<file path="config.mk">
export PLATFORM = asap7
export DESIGN_NAME = regfile_access_ctrl_flat
export DESIGN_NICKNAME = d
export VERILOG_FILES = /design/src/rtl/regfile_access_ctrl_if.sv /design/src/rtl/regfile_access_ctrl.sv /design/src/flat_wrapper.sv
export SDC_FILE = /design/constraint.sdc
export NUM_CORES = 1
export LEC_CHECK = 0
export BUFFER_PORTS_ARGS = -buffer_cell BUFx2_ASAP7_75t_R
export CAP_MARGIN = 40
export CORE_MARGIN = 1.5
export CORE_UTILIZATION = 40
export CORNER = WC
export CTS_CLUSTER_SIZE = 14
export DETAILED_ROUTE_END_ITERATION = 10
export PLACE_DENSITY = 0.69
export SYNTH_ARGS = -nofsm -noshare
export SYNTH_HDL_FRONTEND = slang
export SYNTH_SLANG_ARGS = --single-unit
</file>
<file path="constraint.sdc">
# times in ps, capacitances in fF
create_clock -name clk -period 560 [get_ports clk]
set_clock_uncertainty 10 [all_clocks]
set_input_delay 56 -clock clk [delete_from_list [all_inputs] [get_ports clk]]
set_output_delay 56 -clock clk [all_outputs]
set_load 2 [all_outputs]
</file>
<file path="src/rtl/regfile_access_ctrl_if.sv">
// regfile_access_ctrl_if: core request/response and register-file port bundle
interface regfile_access_ctrl_if #(parameter int ADDR_W = 3, parameter int DATA_W = 8);
  logic              rd_req_valid;
  logic              rd_req_ready;
  logic [ADDR_W-1:0] rs1_addr_in;
  logic [ADDR_W-1:0] rs2_addr_in;
  logic              rd_resp_valid;
  logic [DATA_W-1:0] rs1_out;
  logic [DATA_W-1:0] rs2_out;
  logic              wb_valid;
  logic              wb_ready;
  logic [ADDR_W-1:0] wb_addr;
  logic [2*DATA_W-1:0] wb_data;
  logic              wb_wide;
  logic              wb_done;
  logic [ADDR_W-1:0] rf_rs1_addr;
  logic [ADDR_W-1:0] rf_rs2_addr;
  logic [ADDR_W-1:0] rf_rd_addr;
  logic [DATA_W-1:0] rf_rd_data;
  logic              rf_r_w;
  logic              rf_input_length;
  logic [DATA_W-1:0] rf_rs1_data;
  logic [DATA_W-1:0] rf_rs2_data;
  modport master (
    output rd_req_valid, rs1_addr_in, rs2_addr_in, wb_valid, wb_addr, wb_data, wb_wide,
           rf_rs1_data, rf_rs2_data,
    input  rd_req_ready, rd_resp_valid, rs1_out, rs2_out, wb_ready, wb_done,
           rf_rs1_addr, rf_rs2_addr, rf_rd_addr, rf_rd_data, rf_r_w, rf_input_length
  );
  modport slave (
    input  rd_req_valid, rs1_addr_in, rs2_addr_in, wb_valid, wb_addr, wb_data, wb_wide,
           rf_rs1_data, rf_rs2_data,
    output rd_req_ready, rd_resp_valid, rs1_out, rs2_out, wb_ready, wb_done,
           rf_rs1_addr, rf_rs2_addr, rf_rd_addr, rf_rd_data, rf_r_w, rf_input_length
  );
endinterface

</file>
<file path="src/rtl/regfile_access_ctrl.sv">
// regfile_access_ctrl: sequences operand reads and byte-split writebacks onto a level-sensitive register file
module regfile_access_ctrl #(
  parameter int ADDR_W = 3,
  parameter int DATA_W = 8
) (
  input logic clk,
  input logic reset,
  regfile_access_ctrl_if.slave bus
);
  typedef enum logic [2:0] {IDLE, RD, WSETUP, WSTROBE, WHOLD} state_t;
  state_t state, state_n;
  logic pend, pend_n, resp_n, done_n, wb_acc, rd_acc;
  logic [ADDR_W-1:0] pend_addr, pend_addr_n, rd_addr_n, rs1_addr_n, rs2_addr_n;
  logic [DATA_W-1:0] pend_data, pend_data_n, rd_data_n;
  assign bus.wb_ready = state == IDLE && reset;
  assign bus.rd_req_ready = bus.wb_ready && !bus.wb_valid;
  assign bus.rf_input_length = 1'b0;
  assign wb_acc = bus.wb_valid && bus.wb_ready;
  assign rd_acc = bus.rd_req_valid && bus.rd_req_ready;
  always_comb begin
    state_n = state;
    pend_n = pend;
    pend_addr_n = pend_addr;
    pend_data_n = pend_data;
    rd_addr_n = bus.rf_rd_addr;
    rd_data_n = bus.rf_rd_data;
    rs1_addr_n = bus.rf_rs1_addr;
    rs2_addr_n = bus.rf_rs2_addr;
    resp_n = 1'b0;
    done_n = 1'b0;
    case (state)
      IDLE: begin
        if (wb_acc) begin
          state_n = WSETUP;
          rd_addr_n = bus.wb_addr;
          rd_data_n = bus.wb_wide ? bus.wb_data[2*DATA_W-1:DATA_W] : bus.wb_data[DATA_W-1:0];
          pend_n = bus.wb_wide;
          pend_addr_n = bus.wb_addr + ADDR_W'(1);
          pend_data_n = bus.wb_data[DATA_W-1:0];
        end else if (rd_acc) begin
          state_n = RD;
          rs1_addr_n = bus.rs1_addr_in;
          rs2_addr_n = bus.rs2_addr_in;
        end
      end
      RD: begin
        state_n = IDLE;
        resp_n = 1'b1;
      end
      WSETUP: state_n = WSTROBE;
      WSTROBE: state_n = WHOLD;
      WHOLD: begin
        state_n = pend ? WSETUP : IDLE;
        done_n = !pend;
        rd_addr_n = pend ? pend_addr : bus.rf_rd_addr;
        rd_data_n = pend ? pend_data : bus.rf_rd_data;
        pend_n = 1'b0;
      end
      default: state_n = IDLE;
    endcase
  end
  // r_w is registered from the next state so the strobe never glitches
  always_ff @(posedge clk or negedge reset) begin
    if (!reset) begin
      state <= IDLE;
      pend <= 1'b0;
      pend_addr <= '0;
      pend_data <= '0;
      bus.rf_rs1_addr <= '0;
      bus.rf_rs2_addr <= '0;
      bus.rf_rd_addr <= '0;
      bus.rf_rd_data <= '0;
      bus.rf_r_w <= 1'b1;
      bus.rs1_out <= '0;
      bus.rs2_out <= '0;
      bus.rd_resp_valid <= 1'b0;
      bus.wb_done <= 1'b0;
    end else begin
      state <= state_n;
      pend <= pend_n;
      pend_addr <= pend_addr_n;
      pend_data <= pend_data_n;
      bus.rf_rs1_addr <= rs1_addr_n;
      bus.rf_rs2_addr <= rs2_addr_n;
      bus.rf_rd_addr <= rd_addr_n;
      bus.rf_rd_data <= rd_data_n;
      bus.rf_r_w <= state_n != WSTROBE;
      bus.rs1_out <= state == RD ? bus.rf_rs1_data : bus.rs1_out;
      bus.rs2_out <= state == RD ? bus.rf_rs2_data : bus.rs2_out;
      bus.rd_resp_valid <= resp_n;
      bus.wb_done <= done_n;
    end
  end
endmodule
</file>
<file path="src/flat_wrapper.sv">
// flat-port wrapper written by rule: the top's interface ports become plain ports
module regfile_access_ctrl_flat 
#(
  parameter int ADDR_W = 3,
  parameter int DATA_W = 8
)
  (clk, reset, bus_rd_req_valid, bus_rs1_addr_in, bus_rs2_addr_in, bus_wb_valid, bus_wb_addr, bus_wb_data, bus_wb_wide, bus_rf_rs1_data, bus_rf_rs2_data, bus_rd_req_ready, bus_rd_resp_valid, bus_rs1_out, bus_rs2_out, bus_wb_ready, bus_wb_done, bus_rf_rs1_addr, bus_rf_rs2_addr, bus_rf_rd_addr, bus_rf_rd_data, bus_rf_r_w, bus_rf_input_length);
  regfile_access_ctrl_if #(.ADDR_W(ADDR_W), .DATA_W(DATA_W)) bus_i ();
  input logic clk;
  input logic reset;
  input wire logic [$bits(bus_i.rd_req_valid)-1:0] bus_rd_req_valid;
  input wire logic [$bits(bus_i.rs1_addr_in)-1:0] bus_rs1_addr_in;
  input wire logic [$bits(bus_i.rs2_addr_in)-1:0] bus_rs2_addr_in;
  input wire logic [$bits(bus_i.wb_valid)-1:0] bus_wb_valid;
  input wire logic [$bits(bus_i.wb_addr)-1:0] bus_wb_addr;
  input wire logic [$bits(bus_i.wb_data)-1:0] bus_wb_data;
  input wire logic [$bits(bus_i.wb_wide)-1:0] bus_wb_wide;
  input wire logic [$bits(bus_i.rf_rs1_data)-1:0] bus_rf_rs1_data;
  input wire logic [$bits(bus_i.rf_rs2_data)-1:0] bus_rf_rs2_data;
  output wire logic [$bits(bus_i.rd_req_ready)-1:0] bus_rd_req_ready;
  output wire logic [$bits(bus_i.rd_resp_valid)-1:0] bus_rd_resp_valid;
  output wire logic [$bits(bus_i.rs1_out)-1:0] bus_rs1_out;
  output wire logic [$bits(bus_i.rs2_out)-1:0] bus_rs2_out;
  output wire logic [$bits(bus_i.wb_ready)-1:0] bus_wb_ready;
  output wire logic [$bits(bus_i.wb_done)-1:0] bus_wb_done;
  output wire logic [$bits(bus_i.rf_rs1_addr)-1:0] bus_rf_rs1_addr;
  output wire logic [$bits(bus_i.rf_rs2_addr)-1:0] bus_rf_rs2_addr;
  output wire logic [$bits(bus_i.rf_rd_addr)-1:0] bus_rf_rd_addr;
  output wire logic [$bits(bus_i.rf_rd_data)-1:0] bus_rf_rd_data;
  output wire logic [$bits(bus_i.rf_r_w)-1:0] bus_rf_r_w;
  output wire logic [$bits(bus_i.rf_input_length)-1:0] bus_rf_input_length;
  assign bus_i.rd_req_valid = bus_rd_req_valid;
  assign bus_i.rs1_addr_in = bus_rs1_addr_in;
  assign bus_i.rs2_addr_in = bus_rs2_addr_in;
  assign bus_i.wb_valid = bus_wb_valid;
  assign bus_i.wb_addr = bus_wb_addr;
  assign bus_i.wb_data = bus_wb_data;
  assign bus_i.wb_wide = bus_wb_wide;
  assign bus_i.rf_rs1_data = bus_rf_rs1_data;
  assign bus_i.rf_rs2_data = bus_rf_rs2_data;
  assign bus_rd_req_ready = bus_i.rd_req_ready;
  assign bus_rd_resp_valid = bus_i.rd_resp_valid;
  assign bus_rs1_out = bus_i.rs1_out;
  assign bus_rs2_out = bus_i.rs2_out;
  assign bus_wb_ready = bus_i.wb_ready;
  assign bus_wb_done = bus_i.wb_done;
  assign bus_rf_rs1_addr = bus_i.rf_rs1_addr;
  assign bus_rf_rs2_addr = bus_i.rf_rs2_addr;
  assign bus_rf_rd_addr = bus_i.rf_rd_addr;
  assign bus_rf_rd_data = bus_i.rf_rd_data;
  assign bus_rf_r_w = bus_i.rf_r_w;
  assign bus_rf_input_length = bus_i.rf_input_length;
  regfile_access_ctrl #(.ADDR_W(ADDR_W), .DATA_W(DATA_W)) u_core (.clk(clk), .reset(reset), .bus(bus_i));
endmodule
</file>
# Word level (Yosys, flattened, before mapping)

Cells that the tools add are included.

$add $sub $neg: 1
Equality and inequality tests: 7
Mux-type cells: 15
Bitwise gates (word level): 1
Reduce and logical (&&, ||, !) cells: 12

Operators with widths:

| cell                                                                     | count |
|---|---|
| 8-bit 2-to-1 mux                                                         | 3 |
| 8-bit case mux with 2 select lines                                       | 1 |
| 3-bit 2-to-1 mux                                                         | 4 |
| 3-bit case mux with 4 select lines                                       | 1 |
| 3-bit by 2-bit == test with 1-bit output (second input constant)         | 2 |
| 3-bit case mux with 2 select lines                                       | 1 |
| 3-bit AND reduction                                                      | 2 |
| 1-bit logical AND                                                        | 4 |
| 2-bit by 1-bit inequality test with 1-bit output (second input constant) | 2 |
| 2-bit AND reduction                                                      | 2 |
| 3-bit by 1-bit adder with 3-bit output (second input constant)           | 1 |
| 3-bit by 1-bit == test with 1-bit output (second input constant)         | 1 |
| 3-bit == test (second input constant)                                    | 1 |
| 3-bit zero test                                                          | 1 |
| 1-bit 2-to-1 mux                                                         | 3 |
| 3-bit by 2-bit inequality test with 1-bit output (second input constant) | 1 |
| 1-bit zero test                                                          | 2 |
| 2-bit 2-to-1 mux                                                         | 1 |
| 1-bit case mux with 2 select lines                                       | 1 |
| 2-bit nonzero test                                                       | 1 |
| 1-bit NOT                                                                | 1 |

Bits in registers: 51
Bits of input ports: 46
Output and inout port bits: 39
Word-level logic and storage cells: 49

# Longest topological paths before layout

Gate-level depths: netlist of the first run.

Depth in word-level cells: 8
Depth in mapped cells: 7
Depth with buffers taken out: 5

# Worst setup path after synthesis of the first run

OpenSTA, ideal clock, no wires.

Path kind: register to register
From: reg u_core.state[0]
To: reg, netlist name u_core.bus.rf_rd_data[0]
Library setup time: 37.8 ps
Data arrival time: 308.5 ps
Data required time: 512.2 ps
Path slack: 203.7 ps
Cell stages (with the launch flop): 6
Buffers on the path: 1
Clock period less this slack: 356.3 ps
Cells stage by stage: DFFASRHQNx1 -> AND2x2 -> OA21x2 -> BUFx2 -> OA211x2 -> AOI21x1

Longest elaborated chain between the ends: 5
Elaborated cells between the ends (all ways): 9
Those cells by class: eq/ne: 3; mux: 1; reduce/logical: 5

RTL lines:

| item                                                              | RTL line                                             | source |
|---|---|---|
| start, declared                                                   | regfile_access_ctrl.sv:11                            | `state_t state, state_n;` |
| start signal, assigned                                            | regfile_access_ctrl.sv:79                            | `state <= state_n;` |
| 3-bit zero test                                                   | regfile_access_ctrl.sv:15, regfile_access_ctrl.sv:31 |  |
| 1-bit logical AND                                                 | regfile_access_ctrl.sv:15                            | `assign bus.wb_ready = state == IDLE && reset;` |
| 1-bit logical AND                                                 | regfile_access_ctrl.sv:18                            | `assign wb_acc = bus.wb_valid && bus.wb_ready;` |
| 2-bit by 1-bit inequality test with 1-bit output (no source line) | n/a                                                  |  |
| 3-bit AND reduction (no source line)                              | n/a                                                  |  |

Parallel ways exist; a longest one is shown, timed or not.
A chain may end at the register's enable or synchronous reset.

# Worst setup path after layout of the first run

From: reg u_core.state[0]
To: out bus_rd_req_ready

Longest elaborated chain between the ends: 3

RTL lines:

| item              | RTL line                  | source |
|---|---|---|
| 3-bit zero test   | regfile_access_ctrl.sv:15 |  |
| 1-bit logical AND | regfile_access_ctrl.sv:15 |  |
| 1-bit logical AND | regfile_access_ctrl.sv:16 | `assign bus.rd_req_ready = bus.wb_ready && !bus.wb_valid;` |
| end, declared     | flat_wrapper.sv:20        | `output wire logic [$bits(bus_i.rd_req_ready)-1:0] bus_rd_req_ready;` |

Every way passes these cells.

==> results of run 1 <==
tightest hold or removal path: stages:
cell and delay, ps:
BUFx2 23, AND2x2 28, AO21x1 27
final cells by class:
cell class / instances / share of cell area
inverters: 54 / 0.0498
flip-flops and latches: 51 / 0.400
multi-input cells: 138 / 0.277
well taps: 70 / 0.0423
repair buffers: 111 / 0.168
tie cells: 52 / 0.0471
clock buffers: 7 / 0.0154
sequential cells by signal (all words and copies together), names as in the netlist:
signal,flops
u_core.bus.rf_r_w,1
u_core.bus.rd_resp_valid,1
u_core.bus.rs1_out,8
u_core.pend_addr,3
u_core.bus.rf_rd_data,8
u_core.state,3
u_core.bus.wb_done,1
u_core.pend,1
u_core.pend_data,8
u_core.bus.rs2_out,8
u_core.bus.rf_rd_addr,3
u_core.bus.rf_rs2_addr,3
u_core.bus.rf_rs1_addr,3
cell usage after synthesis:
library cell  count
BUFx2            10
AO21x1           25
AND4x1            1
TIELOx1           1
NOR2x1           15
DFFASRHQNx1      51
OR2x2             4
OR3x2             1
BUFx12f           3
NAND2x1          13
NAND2x2           1
AND3x1            4
INVx1            53
AND2x4            1
AOI21x1          11
XNOR2x2           1
AND3x4            1
TIEHIx1           1
BUFx6f            2
OA21x2           15
OA211x2          12
AO21x2            3
OAI21x1           1
OR3x1            11
AND2x2           18
INVx4             1
how the worst min path moves through the flow:
| stage | from | end | slack, ps | depth (start not counted) |
|---|---|---|---|---|
| after floorplan | reset | u_core.bus.rf_r_w$_DFF_PN1_ | 3 | 0 |
| after global placement | reset | u_core.state[2]$_DFF_PN0_ | 71 | 1 |
| after global routing | bus_rf_rs1_data[2] | u_core.bus.rs1_out[2]$_DFFE_PN0P_ | 0.5 | 3 |
| after detailed placement | reset | u_core.pend$_DFFE_PN0P_ | 72 | 1 |
| after CTS | bus_rf_rs2_data[1] | u_core.bus.rs2_out[1]$_DFFE_PN0P_ | 2 | 3 |
| final | bus_rf_rs2_data[6] | u_core.bus.rs2_out[6]$_DFFE_PN0P_ | 7 | 3 |
power by group:
part	internal, mW	leakage (nW)	switching [mW]	total, mW
clock network	0.0178	12.3	0.0239	0.0417
logic	0.0857	308	0.0878	0.174
registers	0.142	123	0.0234	0.166
per-stage QoR:
stage	worst slack (ps)	hold slack, ps	power (mW)
2_1_floorplan	204	3.16	0.300
3_3_place_gp	171	70.8	0.339
3_5_place_dp	160	72.0	0.341
4_1_cts	106	1.62	0.384
5_1_grt	94.7	0.547	0.398
6_report	110	6.88	0.381
cells by family (layout without fill, tap and decap cells):
group / after synthesis / count (layout) / synth area share
simple gates: 70 / 70 / 0.173
buf+inv: 69 / 172 / 0.114
compound gates: 67 / 67 / 0.184
flops: 51 / 51 / 0.522
other cells: 2 / 52 / 0.00236
xor+xnor: 1 / 1 / 0.00433
layout by cell type, fill, tap and decap left out, types with 3 or more instances in the layout:
cell         instances
OA211x2             12
TIEHIx1             51
OA21x2              15
BUFx2              115
INVx1               53
OR2x2                4
OR3x1               11
AOI21x1             11
NAND2x1             13
NOR2x1              15
AO21x1              25
AND2x2              18
DFFASRHQNx1         51
AO21x2               3
AND3x1               4
routing by layer:
layer  vias to the layer above  global-route usage  wire length, um
M1                        1059                   -                -
M2                        1424               0.135              311
M3                         129               0.107              343
M4                          48              0.0179               54
M5                           0              0.0245               43
M6                           0                   0                0
M7                           -                   0                0
==> impl_metrics.env, run 1 <==
export IMPL_area_growth_pct=30.5
export IMPL_yosys_top_cells_area="DFFASRHQNx1, INVx1, AO21x1, AND2x2, OA21x2"
export IMPL_maxCapViolations=0
export IMPL_path_cells="AND4x1 > AND2x2 > BUFx2"
export IMPL_finalHoldViolCount=0
export IMPL_ir_drop_mv=2.37
export IMPL_crit_start="u_core.state[0]$_DFF_PN0_"
export IMPL_num_rows=35
export IMPL_setup_tns_ps=0
export IMPL_start_kind="register"
export IMPL_fin_cells=483
export IMPL_io_buffers=83
export IMPL_wl_per_cell_um=1.56
export IMPL_grt_max_degree=38
export IMPL_crit_end="bus_rd_req_ready"
export IMPL_gp_congestion=0.542
export IMPL_grt_pass1_wl_um=1230
export IMPL_grt_pass1_vias=2538
export IMPL_core_area_um2=90.3
export IMPL_syn_instance_count=260
export IMPL_ys_seq_elements=51
export IMPL_clock_sinks=51
export IMPL_drive_gt1_frac=0.426
export IMPL_placed_area_um2=45.6
export IMPL_r2r_cells=5
export IMPL_yosys_area_top_type="DFFASRHQNx1"
export IMPL_vias=2660
export IMPL_drt_initial_drc_count=48
export IMPL_avgSynthCellArea_um2=0.142
export IMPL_dp_cells=450
export IMPL_drt_wl_total_um=752
export IMPL_dp_hpwl_um=596
export IMPL_fin_area_um2=48.3
export IMPL_critPathTopFamily="simple AND/OR/NAND/NOR gates"
export IMPL_drc=0
export IMPL_p_leak_nw=444
export IMPL_cts_resized=0
export IMPL_min_period_ps=450
export IMPL_tightest_slew_ps=169
export IMPL_max_stage_delay_ps=125
export IMPL_fin_crit_sh=0.803
export IMPL_netlist_cell_type_count=26
export IMPL_htree_num_levels=2
export IMPL_ys_warn_count=1
export IMPL_cpMaxStageDelayCell="DFFASRHQNx1"
export IMPL_clock_fmax_ghz=2.22
export IMPL_ios=85
export IMPL_final_core_utilization=0.534
export IMPL_slew_headroom=0.472
export IMPL_grt_ovfl_total=0
export IMPL_firstDrtPassIters=3
export IMPL_die_area_um2=159
export IMPL_arrival_ps=384
export IMPL_cts_setup_buffers=0
export IMPL_multi_input_area_um2=13.4
export IMPL_path_max_fanout=6
export IMPL_regArea_um2=19.3
export IMPL_status="completed"
export IMPL_seq_area_frac_synth=0.522
export IMPL_crit_path_end_kind="output pin"
export IMPL_cts_root_buf="BUFx2"
export IMPL_cts_hold_fix_buffers=17
export IMPL_setup_viol=0
export IMPL_critical_path_class="reg2out"
export IMPL_p_per_area_mw_per_mm2=7890
export IMPL_cts_buffers_inserted=5
export IMPL_ant_nets=0
export IMPL_slew_viol_final=0
export IMPL_yosysTopAreaCellShare=0.522
export IMPL_die_w_um=12.6
export IMPL_required_ps=494
export IMPL_crit_cells=3
export IMPL_path_clk_slew_ps=64
export IMPL_nets=459
export IMPL_critPathBufInv=1
export IMPL_r2r_end="u_core.bus.rf_rd_data[2]$_DFFE_PN0P_"
export IMPL_hold_path_class="in2reg"
export IMPL_vias_per_cell=5.51
export IMPL_fp_dieH_um=12.6
export IMPL_grt_use_total=0.0578
export IMPL_netlist_area_um2=37.0
export IMPL_final_fill_count=492
export IMPL_num_antenna_cells=0
export IMPL_rsz0062_at_grt="false"
export IMPL_initial_core_util=0.410
export IMPL_timing_rr_start="u_core.state[2]$_DFF_PN0_"
export IMPL_cts_buffer_depth=2
export IMPL_regToRegSetupSlack_ps=150
export IMPL_cts_tree="built"
export IMPL_clk_latency_ps=82
Power figures use the tool's default switching activity.
==> inputs of run 2 (changes only) <==
==> constraint.sdc (replaced) <==
# times in ps, capacitances in fF
create_clock -name clk -period 440 [get_ports clk]
set_clock_uncertainty 10 [all_clocks]
set_input_delay 44 -clock clk [delete_from_list [all_inputs] [get_ports clk]]
set_output_delay 44 -clock clk [all_outputs]
set_load 2 [all_outputs]
==> run 2 against run 1 <==
Via count grew 6.9%. Largest cell class unchanged. Flip-flop and latch count is the same. Combinational power grew 33%. Utilization grew 2.5 points. Sequential power grew 26%. Critical endpoint unchanged. Clock power grew 22%. Cell area grew 4.6%. Die area is the same.
==> impl_metrics.env, run 2 (synthesis results as in run 1) <==
export IMPL_r2r_cells=6
export IMPL_drive_gt1_frac=0.470
export IMPL_status="completed"
export IMPL_drt_wl_total_um=763
export IMPL_cts_tree="built"
export IMPL_tightest_slew_ps=231
export IMPL_hold_path_class="in2reg"
export IMPL_required_ps=386
export IMPL_die_w_um=12.6
export IMPL_start_kind="register"
export IMPL_hold_path_depth=4
export IMPL_num_antenna_cells=0
export IMPL_p_leak_nw=473
export IMPL_min_period_ps=409
export IMPL_setup_tns_ps=0
export IMPL_dp_cells=453
export IMPL_path_cells="AND4x2 > AND2x2 > BUFx2"
export IMPL_grt_max_degree=36
export IMPL_slew_headroom=0.277
export IMPL_crit_path_end_kind="output pin"
export IMPL_critPathTopFamily="simple AND/OR/NAND/NOR gates"
export IMPL_clock_fmax_ghz=2.44
export IMPL_power_mw=0.491
export IMPL_cts_buffers_inserted=5
export IMPL_critical_path_class="reg2out"
export IMPL_grt_pass1_vias=2715
export IMPL_final_core_utilization=0.559
export IMPL_final_common_cell="BUFx2"
export IMPL_dp_hpwl_um=589
export IMPL_slew_viol_final=0
export IMPL_die_area_um2=159
export IMPL_r2r_end="u_core.bus.rf_rd_data[1]$_DFFE_PN0P_"
export IMPL_max_stage_delay_ps=116
export IMPL_path_max_fanout=5
export IMPL_fin_cells=515
export IMPL_area_growth_pct=36.5
export IMPL_clk_latency_ps=86
export IMPL_setup_viol=0
export IMPL_ant_nets=0
export IMPL_initial_core_util=0.410
export IMPL_critPathBufInv=1
export IMPL_vias_per_cell=5.52
export IMPL_drt_initial_drc_count=75
export IMPL_cpMaxStageDelayCell="DFFASRHQNx1"
export IMPL_clock_sinks=51
export IMPL_core_area_um2=90.3
export IMPL_drc=0
export IMPL_regToRegSetupSlack_ps=37
export IMPL_path_clk_slew_ps=67
export IMPL_timing_rr_start="u_core.state[2]$_DFF_PN0_"
export IMPL_whs_endpoint="u_core.bus.rf_rd_addr[1]$_DFFE_PN0P_"
export IMPL_fin_crit_sh=0.931
export IMPL_timing_hold_ws_ps=2.23
export IMPL_cts_root_buf="BUFx2"
export IMPL_grt_pass1_wl_um=1270
export IMPL_grt_use_total=0.0596
export IMPL_ir_drop_mv=3.31
export IMPL_wl_per_cell_um=1.48
export IMPL_nets=490
export IMPL_firstDrtPassIters=2
export IMPL_worstHoldStart="bus_wb_addr[1]"
export IMPL_finalHoldViolCount=0
export IMPL_gp_congestion=0.515
export IMPL_arrival_ps=355
export IMPL_htree_num_levels=2
export IMPL_grt_ovfl_total=0
export IMPL_vias=2844
export IMPL_p_per_area_mw_per_mm2=9710
export IMPL_mostFrequentLayoutCells="BUFx2, INVx1, DFFASRHQNx1, TIEHIx1, AO21x1"
export IMPL_ios=85
export IMPL_num_rows=35
export IMPL_io_buffers=83
export IMPL_cts_buffer_depth=2
export IMPL_fp_dieH_um=12.6
export IMPL_rsz0062_at_grt="false"
export IMPL_maxCapViolations=0
## run 2: cell types whose count changed in the layout (fill, tap and decap cells not counted)
cell,previous run,this run
INVx5,0,1
BUFx3,1,0
BUFx2,115,148
BUFx10,1,0
AND4x1,1,0
AND4x2,0,1
## run 2: per-stage QoR
stage / worst slack [ps] / cell area (um^2)
CTS: 15.0 / 50.3
detailed placement: 63.9 / 45.8
global placement: 69.3 / 45.8
finish: 30.5 / 50.5
global route: 12.2 / 50.5
floorplan: 83.7 / 39.2
## run 2: worst max path at each step
stage                              start                              endpoint  cells after the start
2_1_floorplan  u_core.state[0]$_DFF_PN0_  u_core.bus.rf_rd_data[0]$_DFFE_PN0P_                      5
3_3_place_gp   u_core.state[2]$_DFF_PN0_     u_core.bus.rs1_out[0]$_DFFE_PN0P_                      5
3_5_place_dp   u_core.state[2]$_DFF_PN0_     u_core.bus.rs1_out[5]$_DFFE_PN0P_                      5
4_1_cts        u_core.state[2]$_DFF_PN0_                      bus_rd_req_ready                      3
5_1_grt        u_core.state[1]$_DFF_PN0_                      bus_rd_req_ready                      3
6_report       u_core.state[1]$_DFF_PN0_                      bus_rd_req_ready                      3
## run 2: per-layer routing
metal / wire length, um / vias to the layer above / share of wire / track usage
M1: - / 1122 / - / -
M2: 296 / 1501 / 0.39 / 0.135
M3: 352 / 169 / 0.46 / 0.112
M4: 67 / 52 / 0.088 / 0.0179
M5: 47 / 0 / 0.062 / 0.0273
M6: 0 / 0 / 0 / 0
M7: 0 / - / 0 / 0
## run 2: what timing repair did
action                                 4_1_cts  5_1_grt
gates cloned                                 0        0
setup buffers                                1        2
endpoints found under the hold margin       49        1
gates resized for setup                      1        0
setup endpoints to repair                    1        1
hold buffers                                50        1
## run 2: where the power goes
| part | switching, mW | leakage (nW) | internal, mW |
|---|---|---|---|
| Sequential | 0.0284 | 123 | 0.181 |
| Combinational | 0.115 | 339 | 0.115 |
| Clock | 0.0325 | 10.7 | 0.0182 |
| Total | 0.176 | 473 | 0.314 |
## run 2: area by class of cell
type / count / area (um^2)
fill: 503 / 39.8
inverter: 54 / 2.41
clock buffer: 7 / 0.612
sequential: 51 / 19.3
timing repair buffer: 142 / 10.4
tap: 70 / 2.04
multi-input combinational: 138 / 13.4
tie: 52 / 2.27
clock inverter: 1 / 0.102
## run 2: worst reg2reg max path: stages (launching register included)
cell and delay, ps:
DFFASRHQNx1 113, BUFx2 43, BUFx2 36, NOR2x1 24, OA21x2 57, OA211x2 69, AOI21x1 20
==> inputs of run 3 (changes only) <==
--- a/config.mk
+++ b/config.mk
@@ -12,6 +12,7 @@
 export CORNER = WC
 export CTS_CLUSTER_SIZE = 14
 export DETAILED_ROUTE_END_ITERATION = 10
+export GPL_TIMING_DRIVEN = 0
 export PLACE_DENSITY = 0.69
 export SYNTH_ARGS = -nofsm -noshare
 export SYNTH_HDL_FRONTEND = slang
==> constraint.sdc (replaced) <==
# times in ps, capacitances in fF
create_clock -name clk -period 390 [get_ports clk]
set_clock_uncertainty 10 [all_clocks]
set_input_delay 39 -clock clk [delete_from_list [all_inputs] [get_ports clk]]
set_output_delay 39 -clock clk [all_outputs]
set_load 2 [all_outputs]
==> run 3 against run 2 <==
The run now ends with negative setup slack unresolved. Final cell count is 4.7% higher. Utilization is 3.6 points higher. Power is 20% higher. First-iteration DRC count is 44% lower. Global-route usage is 0.33 points higher. Clock power is 16% higher. Via count is 2.9% higher. Critical path type unchanged. Largest cell class unchanged.
==> impl_metrics.env, run 3 (synthesis results as in run 1) <==
export IMPL_status="finished, violations left"
export IMPL_violations="negative setup slack"
export IMPL_rsz0062_at_grt="true"
export IMPL_finalHoldViolCount=0
export IMPL_fin_crit_sh=1.02
export IMPL_combPwrFrac=0.501
export IMPL_regToRegSetupSlack_ps=-1
export IMPL_p_int_mw=0.381
export IMPL_die_area_um2=159
export IMPL_slew_headroom=0.427
export IMPL_slew_viol_final=0
export IMPL_num_antenna_cells=0
export IMPL_fin_ws_ps=-7.83
export IMPL_grt_ovfl_total=0
export IMPL_cts_tree="built"
export IMPL_switchingPower_mw=0.208
export IMPL_timing_hold_ws_ps=6.55
export IMPL_mostFrequentLayoutCells="BUFx2, INVx1, DFFASRHQNx1, TIEHIx1, AO21x1"
export IMPL_vias_per_cell=5.43
export IMPL_p_per_area_mw_per_mm2=11000
export IMPL_setup_viol=5
export IMPL_swShare=0.353
export IMPL_firstDrtPassIters=3
export IMPL_drive_gt1_frac=0.497
export IMPL_final_fill_count=509
export IMPL_ir_drop_mv=3.34
export IMPL_hold_path_class="in2reg"
export IMPL_required_ps=341
export IMPL_seq_power_share=0.400
export IMPL_maxCapViolations=0
export IMPL_final_core_utilization=0.595
export IMPL_route_top_layer_used="M5"
export IMPL_die_w_um=12.6
export IMPL_io_buffers=82
export IMPL_worstHoldStart="bus_rf_rs2_data[2]"
export IMPL_r2r_end="u_core.bus.rf_rd_addr[2]$_DFFE_PN0P_"
export IMPL_start_kind="register"
export IMPL_hold_path_depth=4
export IMPL_initial_core_util=0.410
export IMPL_drt_wl_total_um=805
export IMPL_core_area_um2=90.3
export IMPL_clock_sinks=51
export IMPL_nets=514
export IMPL_final_common_cell="BUFx2"
export IMPL_gp_congestion=0.531
export IMPL_grt_use_total=0.0628
export IMPL_p_clk_frac=0.099
export IMPL_cts_buffer_depth=2
export IMPL_crit_path_end_kind="output pin"
export IMPL_m4_length_um=57
export IMPL_m3_length_um=381
export IMPL_fin_area_um2=53.7
export IMPL_path_max_fanout=5
export IMPL_area_growth_pct=45.2
export IMPL_cts_buffers_inserted=5
export IMPL_wl_m2_um=317
export IMPL_fp_dieH_um=12.6
export IMPL_min_period_ps=398
export IMPL_post_place_ws_ps=-39.6
export IMPL_num_rows=35
export IMPL_clock_fmax_ghz=2.51
export IMPL_htree_num_levels=2
export IMPL_regArea_um2=19.3
export IMPL_ios=85
export IMPL_cts_root_buf="BUFx2"
export IMPL_r2r_cells=7
export IMPL_whs_endpoint="u_core.bus.rs2_out[2]$_DFFE_PN0P_"
export IMPL_multi_input_area_um2=13.4
export IMPL_ant_nets=0
export IMPL_setup_tns_ps=-10.3
export IMPL_drt_initial_drc_count=42
export IMPL_critical_path_class="reg2out"
export IMPL_wl_per_cell_um=1.49
export IMPL_dp_cells=463
export IMPL_drc=0
export IMPL_grt_pass1_vias=2831
export IMPL_grt_max_degree=28
export IMPL_crit_start="u_core.state[2]$_DFF_PN0_"
export IMPL_fin_cells=539
export IMPL_path_clk_slew_ps=74
export IMPL_clk_latency_ps=87
export IMPL_dp_hpwl_um=596
export IMPL_power_mw=0.590
export IMPL_placed_area_um2=47.5
export IMPL_p_leak_nw=569
export IMPL_arrival_ps=349
export IMPL_timing_rr_start="u_core.state[2]$_DFF_PN0_"
export IMPL_tightest_slew_ps=183
export IMPL_vias=2926
export IMPL_grt_pass1_wl_um=1340
## run 3: worst max-delay path, stage by stage, from the launching register on
cell	delay, ps
DFFASRHQNx1	103
BUFx6f	32
AND4x1	46
BUFx6f	31
AND2x4	27
BUFx6f	23
## run 3: worst max-delay path by stage
stage	end	slack, ps	depth (start not counted)
floorplan	u_core.bus.rf_rd_data[0]$_DFFE_PN0P_	34	5
global placement	u_core.bus.rf_rs2_addr[1]$_DFFE_PN0P_	-94	7
detailed placement	u_core.bus.rf_rd_data[6]$_DFFE_PN0P_	-40	7
CTS	bus_rd_req_ready	-17	5
global route	bus_rd_req_ready	-25	5
finish	bus_rd_req_ready	-8	5
## run 3: cell type report
| cell class | count | share of cell area |
|---|---|---|
| Sequential cell | 51 | 0.360 |
| Multi-Input combinational cell | 138 | 0.250 |
| Timing Repair Buffer | 152 | 0.218 |
| Inverter | 54 | 0.0450 |
| Tie cell | 52 | 0.0423 |
| Tap cell | 70 | 0.0380 |
| Buffer | 14 | 0.0339 |
| Clock buffer | 6 | 0.0100 |
| Clock inverter | 2 | 0.00353 |
## run 3: per-layer routing
metal,track usage,vias up
M7,0,-
M6,0,0
M5,0.0265,0
M4,0.0167,56
M3,0.123,153
M2,0.141,1547
M1,-,1170
## run 3: what timing repair did
action / in CTS / in global routing
pin swaps: 1 / 14
hold buffers: 55 / 0
setup buffers: 5 / 7
endpoints found under the hold margin: 62 / 0
resized for setup: 6 / 8
setup endpoints to repair: 10 / 22
gates cloned: 0 / 2
## run 3: power groups by stage
stage | sequential, mW | combinational, mW | clock [mW]
2_1_floorplan | 0.236 | 0.195 | 0
3_3_place_gp | 0.240 | 0.265 | 0
3_5_place_dp | 0.241 | 0.268 | 0
4_1_cts | 0.236 | 0.286 | 0.0604
5_1_grt | 0.240 | 0.314 | 0.0631
6_report | 0.236 | 0.296 | 0.0586
